This run uses the ASAP7 PDK with modified .lib files. The gates' delay, capacitance and power values were changed, so the results differ from those of the original ASAP7. The other PDK files (.lef, .gds, wire RC) are unchanged.

--- config.mk ---
export PLATFORM = asap7
export DESIGN_NAME = multiplier_flat
export DESIGN_NICKNAME = d
export VERILOG_FILES = /design/src/rtl/multiplier_pkg.sv /design/src/rtl/multiplier_if.sv /design/src/rtl/multiplier_mul_core.sv /design/src/rtl/multiplier.sv /design/src/flat_wrapper.sv
export SDC_FILE = /design/constraint.sdc
export NUM_CORES = 2
export LEC_CHECK = 0
export BUFFER_PORTS_ARGS = -buffer_cell BUFx2_ASAP7_75t_R
export CAP_MARGIN = 20
export CORE_ASPECT_RATIO = 1.75
export CORE_MARGIN = 1
export CORE_UTILIZATION = 50
export CORNER = TC
export CTS_CLUSTER_DIAMETER = 25
export CTS_CLUSTER_SIZE = 20
export DETAILED_ROUTE_END_ITERATION = 12
export PLACE_DENSITY = 0.69
export SYNTH_ARGS = -nofsm -noshare
export SYNTH_HDL_FRONTEND = slang
export SYNTH_SLANG_ARGS = --single-unit
export TC_NLDM_LIB_FILES = /design/modified/asap7sc7p5t_AO_RVT_TT_nldm_211120.lib /design/modified/asap7sc7p5t_INVBUF_RVT_TT_nldm_220122.lib /design/modified/asap7sc7p5t_OA_RVT_TT_nldm_211120.lib /design/modified/asap7sc7p5t_SIMPLE_RVT_TT_nldm_211120.lib /design/modified/asap7sc7p5t_SEQ_RVT_TT_nldm_220123.lib
--- constraint.sdc ---
# times in ps, capacitances in fF
create_clock -name clk_i -period 3520 [get_ports clk_i]
set_input_delay 704 -clock clk_i [delete_from_list [all_inputs] [get_ports clk_i]]
set_output_delay 704 -clock clk_i [all_outputs]
set_load 2 [all_outputs]
--- src/rtl/multiplier_pkg.sv ---
// riscv_defs: shared XLEN constant, multiply op encoding and select-priority decode.
package riscv_defs;
    localparam int XLEN = 32;
    typedef enum logic [1:0] {
        OP_MUL    = 2'd0,
        OP_MULH   = 2'd1,
        OP_MULHSU = 2'd2,
        OP_MULHU  = 2'd3
    } mul_op_e;
    // MUL wins over MULH over MULHSU; MULHU is the fall-through.
    function automatic mul_op_e decode_op(input logic m, input logic mh, input logic msu);
        return m ? OP_MUL : mh ? OP_MULH : msu ? OP_MULHSU : OP_MULHU;
    endfunction
endpackage

--- src/rtl/multiplier_if.sv ---
// multiplier_if: operand/select request and product response bundle for the multiply unit.
interface multiplier_if;
    import riscv_defs::*;
    logic            valid_i;
    logic [XLEN-1:0] op1_i;
    logic [XLEN-1:0] op2_i;
    logic            is_mul_i;
    logic            is_mulh_i;
    logic            is_mulhsu_i;
    logic            is_mulhu_i;
    logic [XLEN-1:0] product_o;
    logic            valid_o;
    modport master (
        output valid_i, op1_i, op2_i, is_mul_i, is_mulh_i, is_mulhsu_i, is_mulhu_i,
        input  product_o, valid_o
    );
    modport slave (
        input  valid_i, op1_i, op2_i, is_mul_i, is_mulh_i, is_mulhsu_i, is_mulhu_i,
        output product_o, valid_o
    );
endinterface

--- src/rtl/multiplier_mul_core.sv ---
// mul_core: combinational 33x33 signed multiply built from four 17-bit partial products.
module mul_core (
    input  logic [32:0] a,
    input  logic [32:0] b,
    output logic [65:0] p
);
    logic [33:0] a_hi, a_lo, b_hi, b_lo;
    logic [33:0] pp_hh, pp_hl, pp_lh, pp_ll;
    // Upper slices carry the sign; lower slices are plain 16-bit magnitudes.
    assign a_hi  = {{17{a[32]}}, a[32:16]};
    assign b_hi  = {{17{b[32]}}, b[32:16]};
    assign a_lo  = {18'b0, a[15:0]};
    assign b_lo  = {18'b0, b[15:0]};
    assign pp_hh = a_hi * b_hi;
    assign pp_hl = a_hi * b_lo;
    assign pp_lh = a_lo * b_hi;
    assign pp_ll = a_lo * b_lo;
    assign p = {pp_hh, 32'b0}
             + {{16{pp_hl[33]}}, pp_hl, 16'b0}
             + {{16{pp_lh[33]}}, pp_lh, 16'b0}
             + {32'b0, pp_ll};
endmodule

--- src/rtl/multiplier.sv ---
// multiplier: RV32M MUL/MULH/MULHSU/MULHU unit, latency 1 (2 with MULTIPLIER_PIPE2_EN defined).
module multiplier
    import riscv_defs::*;
(
    input  logic         clk_i,
    input  logic         rst_ni,
    multiplier_if.slave  bus
);
    mul_op_e     op;
    logic        capture;
    logic [32:0] a, b;
    logic [65:0] p;
    logic        unused_p_top;
    always_comb begin
        op      = decode_op(bus.is_mul_i, bus.is_mulh_i, bus.is_mulhsu_i);
        capture = bus.valid_i & (bus.is_mul_i | bus.is_mulh_i | bus.is_mulhsu_i | bus.is_mulhu_i);
        a       = {((op == OP_MULH) || (op == OP_MULHSU)) & bus.op1_i[XLEN-1], bus.op1_i};
        b       = {(op == OP_MULH) & bus.op2_i[XLEN-1], bus.op2_i};
    end
    mul_core u_core (
        .a (a),
        .b (b),
        .p (p)
    );
    assign unused_p_top = ^p[65:64];
`ifdef MULTIPLIER_PIPE2_EN
    logic [63:0] p_q;
    mul_op_e     op_q;
    logic        v_q;
    always_ff @(posedge clk_i) begin
        if (!rst_ni) begin
            v_q           <= 1'b0;
            bus.valid_o   <= 1'b0;
            bus.product_o <= '0;
        end else begin
            v_q         <= capture;
            bus.valid_o <= v_q;
            if (capture) begin
                p_q  <= p[63:0];
                op_q <= op;
            end
            if (v_q)
                bus.product_o <= (op_q == OP_MUL) ? p_q[31:0] : p_q[63:32];
        end
    end
`else
    always_ff @(posedge clk_i) begin
        if (!rst_ni) begin
            bus.valid_o   <= 1'b0;
            bus.product_o <= '0;
        end else begin
            bus.valid_o <= capture;
            if (capture)
                bus.product_o <= (op == OP_MUL) ? p[31:0] : p[63:32];
        end
    end
`endif
endmodule

--- src/flat_wrapper.sv ---
// flat-port wrapper written by rule: the top's interface ports become plain ports
module multiplier_flat import riscv_defs::*;
  (clk_i, rst_ni, bus_valid_i, bus_op1_i, bus_op2_i, bus_is_mul_i, bus_is_mulh_i, bus_is_mulhsu_i, bus_is_mulhu_i, bus_product_o, bus_valid_o);
  multiplier_if bus_i ();
  input  logic clk_i;
  input  logic rst_ni;
  input wire logic [$bits(bus_i.valid_i)-1:0] bus_valid_i;
  input wire logic [$bits(bus_i.op1_i)-1:0] bus_op1_i;
  input wire logic [$bits(bus_i.op2_i)-1:0] bus_op2_i;
  input wire logic [$bits(bus_i.is_mul_i)-1:0] bus_is_mul_i;
  input wire logic [$bits(bus_i.is_mulh_i)-1:0] bus_is_mulh_i;
  input wire logic [$bits(bus_i.is_mulhsu_i)-1:0] bus_is_mulhsu_i;
  input wire logic [$bits(bus_i.is_mulhu_i)-1:0] bus_is_mulhu_i;
  output wire logic [$bits(bus_i.product_o)-1:0] bus_product_o;
  output wire logic [$bits(bus_i.valid_o)-1:0] bus_valid_o;
  assign bus_i.valid_i = bus_valid_i;
  assign bus_i.op1_i = bus_op1_i;
  assign bus_i.op2_i = bus_op2_i;
  assign bus_i.is_mul_i = bus_is_mul_i;
  assign bus_i.is_mulh_i = bus_is_mulh_i;
  assign bus_i.is_mulhsu_i = bus_is_mulhsu_i;
  assign bus_i.is_mulhu_i = bus_is_mulhu_i;
  assign bus_product_o = bus_i.product_o;
  assign bus_valid_o = bus_i.valid_o;
  multiplier u_core (.clk_i(clk_i), .rst_ni(rst_ni), .bus(bus_i));
endmodule
--- asap7_excerpts/config.mk ---
# Excerpt of asap7/config.mk
# A value set with ?= is a default, which the design's own settings replace.
export DONT_USE_CELLS          = *x1p*_ASAP7* *xp*_ASAP7*
export DONT_USE_CELLS          += SDF* ICG*
export PLACE_DENSITY ?= 0.60
export MIN_ROUTING_LAYER       ?= M2
export MIN_CLK_ROUTING_LAYER   ?= M4
export MAX_ROUTING_LAYER       ?= M7
--- asap7_excerpts/tech.lef ---
# Excerpt of asap7/lef/asap7_tech_1x_201209.lef
LAYER M2
  TYPE ROUTING ;
  DIRECTION HORIZONTAL ;
  WIDTH 0.018 ;
  PITCH 0.045 0.036 ;
END M2
LAYER M3
  TYPE ROUTING ;
  DIRECTION VERTICAL ;
  PITCH 0.036 ;
  WIDTH 0.018 ;
END M3
LAYER M4
  TYPE ROUTING ;
  DIRECTION HORIZONTAL ;
  PITCH 0.048 ;
  WIDTH 0.024 ;
END M4
LAYER M5
  TYPE ROUTING ;
  DIRECTION VERTICAL ;
  PITCH 0.048 ;
  WIDTH 0.024 ;
END M5
LAYER M6
  TYPE ROUTING ;
  DIRECTION HORIZONTAL ;
  PITCH 0.064 ;
  WIDTH 0.032 ;
END M6
LAYER M7
  TYPE ROUTING ;
  DIRECTION VERTICAL ;
  PITCH 0.064 ;
  WIDTH 0.032 ;
  TYPE ROUTING ;
  DIRECTION VERTICAL ;
END M7
# Excerpt of asap7/lef/asap7sc7p5t_28_R_1x_220121a.lef
SITE asap7sc7p5t
  CLASS CORE ;
  SIZE 0.054 BY 0.270 ;
END asap7sc7p5t
--- asap7_excerpts/setRC.tcl ---
# Excerpt of asap7/setRC.tcl
# Resistance in kohm and capacitance in fF, per um of wire. Final timing uses extracted values instead.
set_layer_rc -layer M2 -resistance 4.62311E-02 -capacitance 1.84542E-01
set_layer_rc -layer M3 -resistance 3.63251E-02 -capacitance 1.53955E-01
set_layer_rc -layer M4 -resistance 2.03083E-02 -capacitance 1.89434E-01
set_layer_rc -layer M5 -resistance 1.93005E-02 -capacitance 1.71593E-01
set_layer_rc -layer M6 -resistance 1.18619E-02 -capacitance 1.76146E-01
set_layer_rc -layer M7 -resistance 1.25311E-02 -capacitance 1.47030E-01
set_wire_rc -signal -resistance 3.23151E-02 -capacitance 1.73323E-01
set_wire_rc -clock -resistance 5.13971E-02 -capacitance 1.44549E-01
--- asap7_excerpts/modified/cells.lib ---
/* modified .lib: these are not the original PDK's values */
/* Excerpt of the modified library that the flow read. Cells: for some kinds of gate, the type with
   the most instances after synthesis. Some cells of the worst setup path after layout are included.
   Some of that path's arcs have their delay table, with only the index points near the path's slews
   and loads. Of an arc's conditions, only those that set its delay on the path are kept. The other
   tables are samples, cut to their first index points. Units and nominal conditions, the same in
   each file, are given once. Other cells, attributes and tables are omitted. */
/* /design/modified/asap7sc7p5t_AO_RVT_TT_nldm_211120.lib (modified) */
library (asap7sc7p5t_AO_RVT_TT_nldm_211120) {
  delay_model : table_lookup;
  capacitive_load_unit (1,ff);
  leakage_power_unit : "1pW";
  time_unit : "1ps";
  voltage_unit : "1V";
  nom_voltage : 0.7;
  lu_table_template (delay_template_7x7_x1) {
    variable_1 : input_net_transition;
    variable_2 : total_output_net_capacitance;
  }
  cell (AO21x1_ASAP7_75t_R) {
    area : 0.08748;
    leakage_power () {
      value : 72.7998;
    }
    pin (Y) {
      direction : output;
      function : "(A1 * A2) + (B)";
      max_capacitance : 46.08;
      timing () {
        related_pin : "A1";
        timing_sense : positive_unate;
        timing_type : combinational;
        cell_rise (delay_template_7x7_x1) {
          index_1 ("20, 40, 80");
          index_2 ("1.44, 2.88, 5.76");
          values ( \
            "43.1154, 54.2313, 75.544", \
            "49.1528, 60.4586, 81.9482", \
            "57.5946, 69.076, 90.6345" \
          );
        }
      }
    }
    pin (A1) {
      direction : input;
      capacitance : 0.500422;
      rise_capacitance : 0.500422;
      fall_capacitance : 0.492731;
    }
    pin (A2) {
      direction : input;
      capacitance : 0.513018;
      rise_capacitance : 0.513018;
      fall_capacitance : 0.512649;
    }
    pin (B) {
      direction : input;
      capacitance : 0.513663;
      rise_capacitance : 0.508059;
      fall_capacitance : 0.513663;
    }
  }
}
/* /design/modified/asap7sc7p5t_INVBUF_RVT_TT_nldm_220122.lib (modified) */
library (asap7sc7p5t_INVBUF_RVT_TT_nldm_211120) {
  lu_table_template (delay_template_7x7_x1) {
    variable_1 : input_net_transition;
    variable_2 : total_output_net_capacitance;
  }
  cell (BUFx2_ASAP7_75t_R) {
    area : 0.0729;
    leakage_power () {
      value : 170.532;
    }
    pin (Y) {
      direction : output;
      function : "A";
      max_capacitance : 92.16;
    }
    pin (A) {
      direction : input;
      capacitance : 0.59305;
      rise_capacitance : 0.59305;
      fall_capacitance : 0.592995;
    }
  }
  cell (BUFx3_ASAP7_75t_R) {
    area : 0.08748;
    pin (Y) {
      direction : output;
      function : "A";
      max_capacitance : 92.16;
      timing () {
        related_pin : "A";
        timing_sense : positive_unate;
        timing_type : combinational;
        cell_rise (delay_template_7x7_x1) {
          index_1 ("5, 10, 20");
          index_2 ("23.04, 46.08");
          values ( \
            "46.117, 77.2472", \
            "47.9075, 79.0573", \
            "51.1309, 82.2841" \
          );
        }
      }
    }
    pin (A) {
      direction : input;
      capacitance : 0.698845;
      rise_capacitance : 0.698845;
      fall_capacitance : 0.698818;
    }
  }
  cell (INVx1_ASAP7_75t_R) {
    area : 0.04374;
    leakage_power () {
      value : 52.6936;
    }
    pin (Y) {
      direction : output;
      function : "!A";
      max_capacitance : 46.08;
      timing () {
        related_pin : "A";
        timing_sense : negative_unate;
        timing_type : combinational;
        cell_rise (delay_template_7x7_x1) {
          index_1 ("5, 10, 20, 40, 80");
          index_2 ("0.72, 1.44, 2.88");
          values ( \
            "9.73908, 13.8762, 21.9615", \
            "12.2661, 16.3784, 24.4112", \
            "16.3464, 21.5287, 29.8421", \
            "22.1228, 29.185, 39.8129", \
            "29.7282, 39.6539, 54.6244" \
          );
        }
      }
    }
    pin (A) {
      direction : input;
      capacitance : 0.526939;
      rise_capacitance : 0.526939;
      fall_capacitance : 0.5267;
    }
  }
}
/* /design/modified/asap7sc7p5t_OA_RVT_TT_nldm_211120.lib (modified) */
library (asap7sc7p5t_OA_RVT_TT_nldm_211120) {
  lu_table_template (delay_template_7x7_x1) {
    variable_1 : input_net_transition;
    variable_2 : total_output_net_capacitance;
  }
  cell (OA21x2_ASAP7_75t_R) {
    area : 0.10206;
    leakage_power () {
      value : 195.604;
    }
    pin (Y) {
      direction : output;
      function : "(A1 * B) + (A2 * B)";
      max_capacitance : 92.16;
    }
    pin (A1) {
      direction : input;
      capacitance : 0.521403;
      rise_capacitance : 0.514316;
      fall_capacitance : 0.521403;
    }
    pin (A2) {
      direction : input;
      capacitance : 0.549798;
      rise_capacitance : 0.548889;
      fall_capacitance : 0.549798;
    }
    pin (B) {
      direction : input;
      capacitance : 0.538295;
      rise_capacitance : 0.538295;
      fall_capacitance : 0.531204;
    }
  }
  cell (OAI21x1_ASAP7_75t_R) {
    area : 0.11664;
    pin (Y) {
      direction : output;
      function : "(!A1 * !A2) + (!B)";
      max_capacitance : 46.08;
      timing () {
        related_pin : "B";
        timing_sense : negative_unate;
        timing_type : combinational;
        when : "(!A1 * A2)";
        cell_rise (delay_template_7x7_x1) {
          index_1 ("20, 40, 80");
          index_2 ("0.72, 1.44");
          values ( \
            "14.2858, 17.4326", \
            "19.0034, 23.4867", \
            "25.4181, 31.6497" \
          );
        }
      }
    }
    pin (A1) {
      direction : input;
      capacitance : 1.04566;
      rise_capacitance : 1.04566;
      fall_capacitance : 1.03123;
    }
    pin (A2) {
      direction : input;
      capacitance : 0.895347;
      rise_capacitance : 0.895347;
      fall_capacitance : 0.895277;
    }
    pin (B) {
      direction : input;
      capacitance : 1.17565;
      rise_capacitance : 1.17364;
      fall_capacitance : 1.17565;
    }
  }
}
/* /design/modified/asap7sc7p5t_SIMPLE_RVT_TT_nldm_211120.lib (modified) */
library (asap7sc7p5t_SIMPLE_RVT_TT_nldm_211120) {
  lu_table_template (delay_template_7x7_x1) {
    variable_1 : input_net_transition;
    variable_2 : total_output_net_capacitance;
  }
  power_lut_template (power_template_7x7_x1) {
    variable_1 : input_transition_time;
    variable_2 : total_output_net_capacitance;
  }
  cell (AND2x2_ASAP7_75t_R) {
    area : 0.08748;
    leakage_power () {
      value : 95.863;
    }
    pin (Y) {
      direction : output;
      function : "(A * B)";
      max_capacitance : 92.16;
      timing () {
        related_pin : "B";
        timing_sense : positive_unate;
        timing_type : combinational;
        cell_rise (delay_template_7x7_x1) {
          index_1 ("80, 160");
          index_2 ("1.44, 2.88");
          values ( \
            "52.0917, 57.4657", \
            "64.9393, 70.6089" \
          );
        }
      }
      internal_power () {
        related_pin : "B";
        rise_power (power_template_7x7_x1) {
          index_1 ("5, 10");
          index_2 ("1.44, 2.88");
          values ( \
            "0.161089, 0.168382", \
            "0.157978, 0.165191" \
          );
        }
      }
    }
    pin (A) {
      direction : input;
      capacitance : 0.386661;
      rise_capacitance : 0.386661;
      fall_capacitance : 0.376082;
    }
    pin (B) {
      direction : input;
      capacitance : 0.421058;
      rise_capacitance : 0.42082;
      fall_capacitance : 0.421058;
    }
  }
  cell (FAx1_ASAP7_75t_R) {
    area : 0.20412;
    leakage_power () {
      value : 195.214;
    }
    pin (CON) {
      direction : output;
      function : "(!A * !B) + (!A * !CI) + (!B * !CI)";
      max_capacitance : 46.08;
      internal_power () {
        related_pin : "CI";
        when : "(!A * B)";
        rise_power (power_template_7x7_x1) {
          index_1 ("5, 10, 20");
          index_2 ("0.72, 1.44, 2.88");
          values ( \
            "0.166421, 0.167067, 0.167679", \
            "0.165244, 0.165812, 0.166565", \
            "0.161651, 0.163377, 0.164444" \
          );
        }
      }
    }
    pin (SN) {
      direction : output;
      function : "(A * B * !CI) + (A * !B * CI) + (!A * B * CI) + (!A * !B * !CI)";
      max_capacitance : 46.08;
      timing () {
        related_pin : "A";
        timing_sense : non_unate;
        timing_type : combinational;
        cell_fall (delay_template_7x7_x1) {
          index_1 ("20, 40");
          index_2 ("2.88, 5.76");
          values ( \
            "134.309, 221.543", \
            "142.959, 230.26" \
          );
        }
      }
    }
    pin (A) {
      direction : input;
      capacitance : 1.64426;
      rise_capacitance : 1.64096;
      fall_capacitance : 1.64426;
    }
    pin (B) {
      direction : input;
      capacitance : 1.79704;
      rise_capacitance : 1.79627;
      fall_capacitance : 1.79704;
    }
    pin (CI) {
      direction : input;
      capacitance : 1.34501;
      rise_capacitance : 1.34307;
      fall_capacitance : 1.34501;
    }
  }
  cell (NAND2x1_ASAP7_75t_R) {
    area : 0.08748;
    leakage_power () {
      value : 99.4467;
    }
    pin (Y) {
      direction : output;
      function : "(!A) + (!B)";
      max_capacitance : 46.08;
      timing () {
        related_pin : "A";
        timing_sense : negative_unate;
        timing_type : combinational;
        cell_rise (delay_template_7x7_x1) {
          index_1 ("5, 10, 20");
          index_2 ("0.72, 1.44, 2.88");
          values ( \
            "14.0091, 18.0108, 25.8158", \
            "16.3249, 20.4579, 28.2369", \
            "21.2634, 25.3186, 33.1939" \
          );
        }
      }
    }
    pin (A) {
      direction : input;
      capacitance : 0.990183;
      rise_capacitance : 0.990183;
      fall_capacitance : 0.953971;
    }
    pin (B) {
      direction : input;
      capacitance : 0.990331;
      rise_capacitance : 0.988843;
      fall_capacitance : 0.990331;
    }
  }
  cell (NOR2x1_ASAP7_75t_R) {
    area : 0.08748;
    leakage_power () {
      value : 86.9866;
    }
    pin (Y) {
      direction : output;
      function : "(!A * !B)";
      max_capacitance : 46.08;
      timing () {
        related_pin : "A";
        timing_sense : negative_unate;
        timing_type : combinational;
        cell_rise (delay_template_7x7_x1) {
          index_1 ("5, 10");
          index_2 ("0.72, 1.44");
          values ( \
            "10.6356, 13.8507", \
            "12.3586, 15.5991" \
          );
        }
      }
    }
    pin (A) {
      direction : input;
      capacitance : 0.971319;
      rise_capacitance : 0.934831;
      fall_capacitance : 0.971319;
    }
    pin (B) {
      direction : input;
      capacitance : 0.986665;
      rise_capacitance : 0.986665;
      fall_capacitance : 0.984269;
    }
  }
  cell (OR2x2_ASAP7_75t_R) {
    area : 0.08748;
    leakage_power () {
      value : 111.138;
    }
    pin (Y) {
      direction : output;
      function : "(A) + (B)";
      max_capacitance : 92.16;
      timing () {
        related_pin : "B";
        timing_sense : positive_unate;
        timing_type : combinational;
        cell_fall (delay_template_7x7_x1) {
          index_1 ("20, 40");
          index_2 ("1.44, 2.88, 5.76");
          values ( \
            "48.9058, 55.0355, 65.2371", \
            "59.5463, 65.768, 76.0215" \
          );
        }
      }
    }
    pin (A) {
      direction : input;
      capacitance : 0.425642;
      rise_capacitance : 0.416185;
      fall_capacitance : 0.425642;
    }
    pin (B) {
      direction : input;
      capacitance : 0.437442;
      rise_capacitance : 0.437442;
      fall_capacitance : 0.43643;
    }
  }
  cell (XNOR2x1_ASAP7_75t_R) {
    area : 0.17496;
    pin (Y) {
      direction : output;
      function : "(A * B) + (!A * !B)";
      max_capacitance : 46.08;
      timing () {
        related_pin : "A";
        timing_sense : positive_unate;
        timing_type : combinational;
        when : "B";
        cell_fall (delay_template_7x7_x1) {
          index_1 ("160, 320");
          index_2 ("0.72, 1.44, 2.88");
          values ( \
            "58.8169, 62.383, 68.4572", \
            "75.9327, 79.9998, 86.6278" \
          );
        }
      }
    }
    pin (A) {
      direction : input;
      capacitance : 1.21565;
      rise_capacitance : 1.18909;
      fall_capacitance : 1.21565;
    }
    pin (B) {
      direction : input;
      capacitance : 1.21308;
      rise_capacitance : 1.20435;
      fall_capacitance : 1.21308;
    }
  }
  cell (XNOR2x2_ASAP7_75t_R) {
    area : 0.16038;
    leakage_power () {
      value : 234.172;
    }
    pin (Y) {
      direction : output;
      function : "(A * B) + (!A * !B)";
      max_capacitance : 92.16;
      internal_power () {
        related_pin : "B";
        when : "!A";
        rise_power (power_template_7x7_x1) {
          index_1 ("5, 10");
          index_2 ("1.44, 2.88");
          values ( \
            "0.303608, 0.308468", \
            "0.301154, 0.305812" \
          );
        }
      }
    }
    pin (A) {
      direction : input;
      capacitance : 0.778124;
      rise_capacitance : 0.774714;
      fall_capacitance : 0.778124;
    }
    pin (B) {
      direction : input;
      capacitance : 0.752278;
      rise_capacitance : 0.752278;
      fall_capacitance : 0.668616;
    }
  }
}
/* /design/modified/asap7sc7p5t_SEQ_RVT_TT_nldm_220123.lib (modified) */
library (asap7sc7p5t_SEQ_RVT_TT_nldm_220123) {
  lu_table_template (delay_template_7x7) {
    variable_1 : input_net_transition;
    variable_2 : total_output_net_capacitance;
  }
  cell (DFFHQNx1_ASAP7_75t_R) {
    area : 0.2916;
    leakage_power () {
      value : 211.358;
    }
    pin (QN) {
      direction : output;
      function : "IQN";
      max_capacitance : 46.08;
      timing () {
        related_pin : "CLK";
        timing_sense : non_unate;
        timing_type : rising_edge;
        cell_rise (delay_template_7x7) {
          index_1 ("5, 10, 20");
          index_2 ("0.72, 1.44, 2.88");
          values ( \
            "67.9841, 75.0498, 86.5576", \
            "70.4864, 77.5601, 89.0703", \
            "75.2109, 82.2866, 93.7956" \
          );
        }
      }
    }
    pin (CLK) {
      direction : input;
      capacitance : 0.43201;
      rise_capacitance : 0.431765;
      fall_capacitance : 0.43201;
    }
    pin (D) {
      direction : input;
      capacitance : 0.508528;
      rise_capacitance : 0.508528;
      fall_capacitance : 0.505692;
    }
    ff (IQN,IQNN) {
      clocked_on : "CLK";
      next_state : "!D";
    }
  }
}
Results with the modified .lib:
Word-level counts from Yosys, hierarchy flattened
Cells that the tools add are included.

$add $sub $neg: 3. Multiply operators: 4. Equality and inequality tests: 2. Muxes and demuxes: 4. Bitwise operators: 6. Reductions and logical operators: 2.

Operators by type and width (count): 64-bit adder (2); 17-bit by 17-bit multiplier with 34-bit output (2); 64-bit by 32-bit adder with 64-bit output (1); 16-bit by 16-bit multiplier with 32-bit output (1); 17-bit by 17-bit multiplier with 32-bit output (1); 32-bit 2-to-1 mux (1); 2-bit 2-to-1 mux (2); 1-bit AND (3); 1-bit OR (3); 2-bit by 1-bit == test with 1-bit output (second input constant) (1); 2-bit == test (second input constant) (1); 2-bit zero test (1); 1-bit logical OR (1); 1-bit 2-to-1 mux (1).

Register bits: 33. Input bits: 71. Output and inout bits: 33. Word-level logic and storage cells: 23.

Depth between registers and ports, before layout
Depth in word-level cells: 11. Depth in mapped cells: 47. Gate-level depth less buffers: 42.

Cells and area by module
From an unflattened synthesis, not the netlist that was laid out.

Cell total of the unflattened synthesis: 6837. Area, all modules: 723.999 µm².

By module, submodules not included: mul_core (times used 1, cells each 6585, area each 696.093 µm², sequential area each 0.000 µm²); multiplier (times used 1, cells each 252, area each 27.906 µm², sequential area each 9.623 µm²).

Worst setup path before layout
Ideal clock, no wire load.

Kind: in2reg. Start point: input port bus_op2_i[4]. End point: register, netlist name u_core.bus.product_o[26]. Arrival time: 3048.9 ps. Required time: 3493.8 ps. Slack: 444.9 ps. Cell stages on the path: 44. Buffers on the path: 4. Cells stage by stage: BUFx2 > BUFx2 > BUFx2 > AND2x2 > FAx1 > XNOR2x1 > OR3x1 > INVx1 > FAx1 > INVx1 > OAI21x1 > OR2x2 > INVx1 > FAx1 > INVx1 > OR3x1 > AO32x1 > AND4x1 > [8 not listed] > FAx1 > INVx1 > FAx1 > XOR2x2 > AND3x1 > NAND2x1 > OA21x2 > OA21x2 > AO21x1 > OAI21x1 > AO21x1 > AO21x1 > AO21x1 > AO211x2 > AO31x2 > AO21x1 > XNOR2x2 > AOI21x1.

Longest elaborated chain between the ends: 5. Elaborated cells between the ends (all ways): 6. Classes of those cells: 3 x add/sub; 2 x mul; 1 x mux.

RTL lines: from (decl) (RTL line flat_wrapper.sv:9) `input wire logic [$bits(bus_i.op2_i)-1:0] bus_op2_i;`; 17-bit by 17-bit multiplier with 34-bit output (RTL line multiplier_mul_core.sv:15) `assign pp_hl = a_hi * b_lo;`; 64-bit adder (RTL line multiplier_mul_core.sv:19) `+ {{16{pp_hl[33]}}, pp_hl, 16'b0}`; 64-bit adder (RTL line multiplier_mul_core.sv:20) `+ {{16{pp_lh[33]}}, pp_lh, 16'b0}`; 64-bit by 32-bit adder with 64-bit output (*) (RTL line multiplier_mul_core.sv:21) `+ {32'b0, pp_ll};`; 32-bit 2-to-1 mux (*) (RTL line multiplier.sv:54) `bus.product_o <= (op == OP_MUL) ? p[31:0] : p[63:32];`.

Mark *: on every way between the ends. The rest lies on a longest branch, timed or not. A chain may end at the register's enable or synchronous reset.

Worst setup path in the final report
Start point: input port bus_op2_i[2]. End point: register, netlist name u_core.bus.product_o[26].

Longest elaborated chain between the ends: 5. Elaborated cells between the ends (all ways): 6. Classes of those cells: 3 x add/sub; 2 x mul; 1 x mux.

RTL lines (RTL line): 17-bit by 17-bit multiplier with 34-bit output (multiplier_mul_core.sv:15); 64-bit adder (multiplier_mul_core.sv:19); 64-bit adder (multiplier_mul_core.sv:20); 64-bit by 32-bit adder with 64-bit output (*) (multiplier_mul_core.sv:21); 32-bit 2-to-1 mux (*) (multiplier.sv:54).

Marks and branches as above.

The excerpt's cells in the synthesized netlist
Instances and area: INVx1 (count 1606, area of all instances 70.246 µm²); AND2x2 (count 1071, area of all instances 93.691 µm²); FAx1 (count 900, area of all instances 183.708 µm²); XNOR2x2 (count 548, area of all instances 87.888 µm²); BUFx2 (count 319, area of all instances 23.255 µm²); NAND2x1 (count 248, area of all instances 21.695 µm²); NOR2x1 (count 174, area of all instances 15.222 µm²); AO21x1 (count 145, area of all instances 12.685 µm²); OA21x2 (count 125, area of all instances 12.758 µm²); OR2x2 (count 123, area of all instances 10.760 µm²); OAI21x1 (count 54, area of all instances 6.299 µm²); DFFHQNx1 (count 33, area of all instances 9.623 µm²); XNOR2x1 (count 3, area of all instances 0.525 µm²); BUFx3 (count 3, area of all instances 0.262 µm²); types not in the excerpt (37) (count 1148, area of all instances 146.675 µm²); total (count 6500, area of all instances 695.291 µm²).

Cell delays on the worst setup path of the routed design
Extracted parasitics: loads include the wires, and delays are computed at the effective capacitance, not at the whole load.

Kind: in2reg. Arrival at the input port: 704.0 ps.

Arcs: BUFx2 (timing arc A to Y, edges rise to rise, input wire delay 0.1 ps, input transition 0.3 ps, output load 0.83 fF, cell delay 14.3 ps, arrival at the output 718.4 ps); BUFx3 (timing arc A to Y, edges rise to rise, input wire delay 0.1 ps, input transition 8.2 ps, output load 32.38 fF, cell delay 48.9 ps, arrival at the output 767.3 ps); AND2x2 (timing arc B to Y, edges rise to rise, input wire delay 24.4 ps, input transition 132.8 ps, output load 1.70 fF, cell delay 61.6 ps, arrival at the output 853.3 ps); FAx1 (timing arc A to SN, edges rise to fall, input wire delay 0.1 ps, input transition 23.5 ps, output load 4.36 fF, cell delay 178.7 ps, arrival at the output 1032.0 ps); XNOR2x1 (timing arc A to Y, edges fall to fall, input wire delay 0.5 ps, input transition 210.2 ps, output load 1.83 fF, cell delay 69.5 ps, arrival at the output 1102.1 ps); OR3x1 (timing arc A to Y, edges fall to fall, input wire delay 0.1 ps, input transition 54.2 ps, output load 3.45 fF, cell delay 89.0 ps, arrival at the output 1191.2 ps); INVx1 (timing arc A to Y, edges fall to rise, input wire delay 0.2 ps, input transition 56.5 ps, output load 1.86 fF, cell delay 37.1 ps, arrival at the output 1228.5 ps); FAx1 (timing arc B to SN, edges rise to fall, input wire delay 0.1 ps, input transition 43.7 ps, output load 1.03 fF, cell delay 88.1 ps, arrival at the output 1316.7 ps); INVx1 (timing arc A to Y, edges fall to rise, input wire delay 0.1 ps, input transition 57.7 ps, output load 1.85 fF, cell delay 37.3 ps, arrival at the output 1354.1 ps); OAI21x1 (timing arc B to Y, edges rise to fall, input wire delay 0.1 ps, input transition 43.9 ps, output load 1.15 fF, cell delay 26.4 ps, arrival at the output 1380.6 ps); OR2x2 (timing arc B to Y, edges fall to fall, input wire delay 0.1 ps, input transition 28.5 ps, output load 0.56 fF, cell delay 49.6 ps, arrival at the output 1430.3 ps); INVx1 (timing arc A to Y, edges fall to rise, input wire delay 0.0 ps, input transition 15.3 ps, output load 1.45 fF, cell delay 19.1 ps, arrival at the output 1449.5 ps); [19 not listed]; OA21x2 (timing arc A2 to Y, edges fall to fall, input wire delay 0.0 ps, input transition 18.5 ps, output load 1.59 fF, cell delay 39.9 ps, arrival at the output 2727.6 ps); OA21x2 (timing arc A1 to Y, edges fall to fall, input wire delay 0.1 ps, input transition 16.9 ps, output load 3.04 fF, cell delay 43.4 ps, arrival at the output 2771.1 ps); AO21x1 (timing arc A2 to Y, edges fall to fall, input wire delay 0.2 ps, input transition 24.0 ps, output load 1.29 fF, cell delay 49.4 ps, arrival at the output 2820.7 ps); OAI21x1 (timing arc B to Y, edges fall to rise, input wire delay 0.1 ps, input transition 26.3 ps, output load 0.59 fF, cell delay 15.1 ps, arrival at the output 2835.9 ps); AO21x1 (timing arc A2 to Y, edges rise to rise, input wire delay 0.0 ps, input transition 25.7 ps, output load 2.16 fF, cell delay 53.0 ps, arrival at the output 2889.0 ps); AO21x1 (timing arc A1 to Y, edges rise to rise, input wire delay 0.3 ps, input transition 44.5 ps, output load 2.06 fF, cell delay 54.9 ps, arrival at the output 2944.1 ps); AO21x1 (timing arc A1 to Y, edges rise to rise, input wire delay 0.1 ps, input transition 42.9 ps, output load 3.54 fF, cell delay 65.7 ps, arrival at the output 3010.0 ps); AO211x2 (timing arc A1 to Y, edges rise to rise, input wire delay 0.7 ps, input transition 67.3 ps, output load 3.05 fF, cell delay 90.6 ps, arrival at the output 3101.3 ps); AO31x2 (timing arc A2 to Y, edges rise to rise, input wire delay 0.6 ps, input transition 39.0 ps, output load 1.38 fF, cell delay 52.1 ps, arrival at the output 3153.9 ps); AO21x1 (timing arc A2 to Y, edges rise to rise, input wire delay 0.1 ps, input transition 25.6 ps, output load 1.76 fF, cell delay 49.9 ps, arrival at the output 3203.9 ps); XNOR2x2 (timing arc A to Y, edges rise to fall, input wire delay 0.2 ps, input transition 37.4 ps, output load 1.17 fF, cell delay 54.4 ps, arrival at the output 3258.5 ps); AOI21x1 (timing arc A2 to Y, edges fall to rise, input wire delay 0.1 ps, input transition 14.4 ps, output load 0.56 fF, cell delay 22.3 ps, arrival at the output 3280.9 ps).

Arrival time: 3280.9 ps. Required time: 3531.1 ps. Slack: 250.2 ps.

Results with the modified .lib:
==> results.toml <==
[setup_path]
worstPathRequired_ps = 3531
r2r-start = "u_core.bus.product_o[31]"
criticalPathCategory = "input port to register"
startpoint_type = "input port"
crit_start = "bus_op2_i[2]"
cp_slowest_cell = "FAx1"
cp_max_fo = 41
worstPathBufferInverterCount = 8
endpoint_kind = "register"
crit_path_max_incr_delay_ps = 192
arrival_ps = 3281
critPathTopFamily = "adder cells"

[timing]
clock_skew_ps = 0
hold_viol = 0
fin_setup_tns_ps = 0
max_slew_margin_pct = 12.4
post-route-min-period_ps = 3270
setup_viol = 0
finalCritPeriodShare_pct = 92.9
worstMarginPinSlew_ps = 280
drv_slew = 0
fmax_mhz = 306
rsz0062_at_grt = "false"

[grt]
grt_pass1_vias = 49000
grt_pass1_wl_mm = 25.9
track_usage_pct = 13.3
grt_start_max_net_pins = 52
grt-ovfl-total = 0

[routing]
via_per_inst = 7.22
wl_per_cell_um = 2.49
drt-initial-drc-count = 1065
num_vias = 49100
drtAntennaViolNets = 0
drc = 0
firstDrtPassIters = 5
drt_wl_total_mm = 16.9

[place]
dpl-instance-area_um2 = 697
portBuffers = 103
dp_cells = 6786
dp_hpwl_mm = 13.9
gp_routability_congestion = 0.631

[floorplan]
coreArea_um2 = 1380
die_x_um = 30.2
die_area_um2 = 1550
rows = 182
start_util_pct = 50.3
die_h_um = 51.3
ioPinCount = 104

[logic_synthesis]
synth_cell_type_count = 51
yosysSeqAreaShare_pct = 1.38
avgSynthCellArea_um2 = 0.107
netlist_area_um2 = 695
yosys_warnings = 1
synth_ff_type = "DFFHQNx1"
async_flop_share_pct = 0
syn_inst = 6500
ys_seq_elements = 33
syn-num-nets = 7471

[final_layout]
n_fill_cell = 7703
final_util_pct = 50.5
final_layout_size_suffix_gt1_share_pct = 40.9
ff_latch_area_um2 = 9.62
final_nets = 7308
multiInputGateArea_um2 = 591
final_cells = 6794
fin_area_um2 = 699
syn_to_final_growth_pct = 0.474
diodes = 0

[clock_tree]
cts_resized = 0
cts_hold_buf = 0
clkLatencyLatePin_ps = 41
clk_pin_slew_ps = 10
clkSinkCount = 33
post-cts-setup-buffers = 0
htree_levels = 2
numCtsBuffers = 5
clock_path_buffers = 2
cts_tree = "done"
cts_root_buf = "BUFx16f"

[worst_hold_path]
hold_start = "u_core.bus.product_o[17]"
hold_class = "register to register"

[run]
maxCapViolations = 0

[outcome]
outcome = "finished, final reports clean"
-- sequential cells by signal (all words and copies together) (netlist names) --
register / flops
u_core.bus.valid_o: 1
u_core.bus.product_o: 32
-- cell usage after synthesis, types with 3 or more instances --
cell type / number / area (um2)
FAx1: 900 / 184
OR5x1: 6 / 0.700
AO211x2: 10 / 2.33
MAJx2: 186 / 24.4
OAI22x1: 7 / 1.02
AOI21x1: 56 / 6.53
AND2x4: 5 / 0.729
OR2x2: 123 / 10.8
NOR2x1: 174 / 15.2
AND3x1: 203 / 17.8
AO21x2: 5 / 0.510
AND2x2: 1071 / 93.7
AO31x2: 13 / 3.03
BUFx3: 3 / 0.262
AND4x1: 49 / 5.00
AND5x1: 19 / 2.22
XNOR2x2: 548 / 87.9
NAND3x1: 16 / 2.57
AOI221x1: 7 / 1.43
AOI211x1: 23 / 4.02
AO32x1: 19 / 2.22
AO33x2: 3 / 0.437
NOR3x1: 16 / 2.57
XNOR2x1: 3 / 0.525
DFFHQNx1: 33 / 9.62
AO21x1: 145 / 12.7
OA22x2: 9 / 1.31
OA211x2: 60 / 7.00
OA21x2: 125 / 12.8
NAND2x1: 248 / 21.7
OR4x1: 21 / 2.14
XOR2x2: 254 / 40.7
AO221x1: 21 / 3.06
OA31x2: 7 / 1.53
OR3x1: 94 / 8.22
AO22x1: 14 / 1.84
OAI21x1: 54 / 6.30
BUFx2: 319 / 23.3
AOI22x1: 9 / 1.31
INVx1: 1606 / 70.2
-- final timing paths --
path              slack, ps                  endpoint  cells after the start
setup / recovery        250  u_core.bus.product_o[26]                     42
hold / removal           96  u_core.bus.product_o[17]                      1
setup reg to reg       3224  u_core.bus.product_o[31]                      6
hold reg to reg          96  u_core.bus.product_o[17]                      1
-- logic make-up (layout without fill, tap and decap cells) --
| logic type | Yosys count | after routing | share of synthesized area, % |
|---|---|---|---|
| XOR/XNOR | 805 | 805 | 18.6 |
| AND/OR/NAND/NOR | 2049 | 2049 | 26.4 |
| adder cells (fa/ha/maj) | 1086 | 1086 | 29.9 |
| flip-flops | 33 | 33 | 1.38 |
| buffers and inverters | 1934 | 1772 | 13.6 |
| AO/OA/AOI/OAI | 593 | 593 | 10.1 |
-- cells in the final DEF (no fill, tap or decap), types with 145 or more instances in the layout --
cell and instances:
INVx1 1607, AND2x2 1071, FAx1 900, XNOR2x2 548, XOR2x2 254, NAND2x1 248
AND3x1 203, MAJx2 186, NOR2x1 174, AO21x1 145
-- layout make-up --
type,count,area share [%]
Inverter,1608,10.1
Timing Repair Buffer,156,1.74
Tap cell,456,1.90
Sequential cell,33,1.38
Clock buffer,6,0.255
Clock inverter,2,0.0167
Multi-Input combinational cell,4533,84.6
-- per-stage QoR --
stage | setup WS, ps | hold WS (ps)
after floorplan | 445 | 91.7
after global placement | 265 | 95.3
after detailed placement | 234 | 95.9
after CTS | 271 | 96.7
after global routing | 141 | 99.6
final | 250 | 96.5
-- routing by layer --
metal | global-route usage (%) | routed length [um]
M2 | 24.7 | 4420
M3 | 32.7 | 9900
M7 | 0.00352 | 3
M4 | 2.10 | 1760
M5 | 3.79 | 803
M6 | 0 | 0
Power is not shown: default switching activity piles up to over one toggle a cycle in this logic, so the estimate is an artifact.
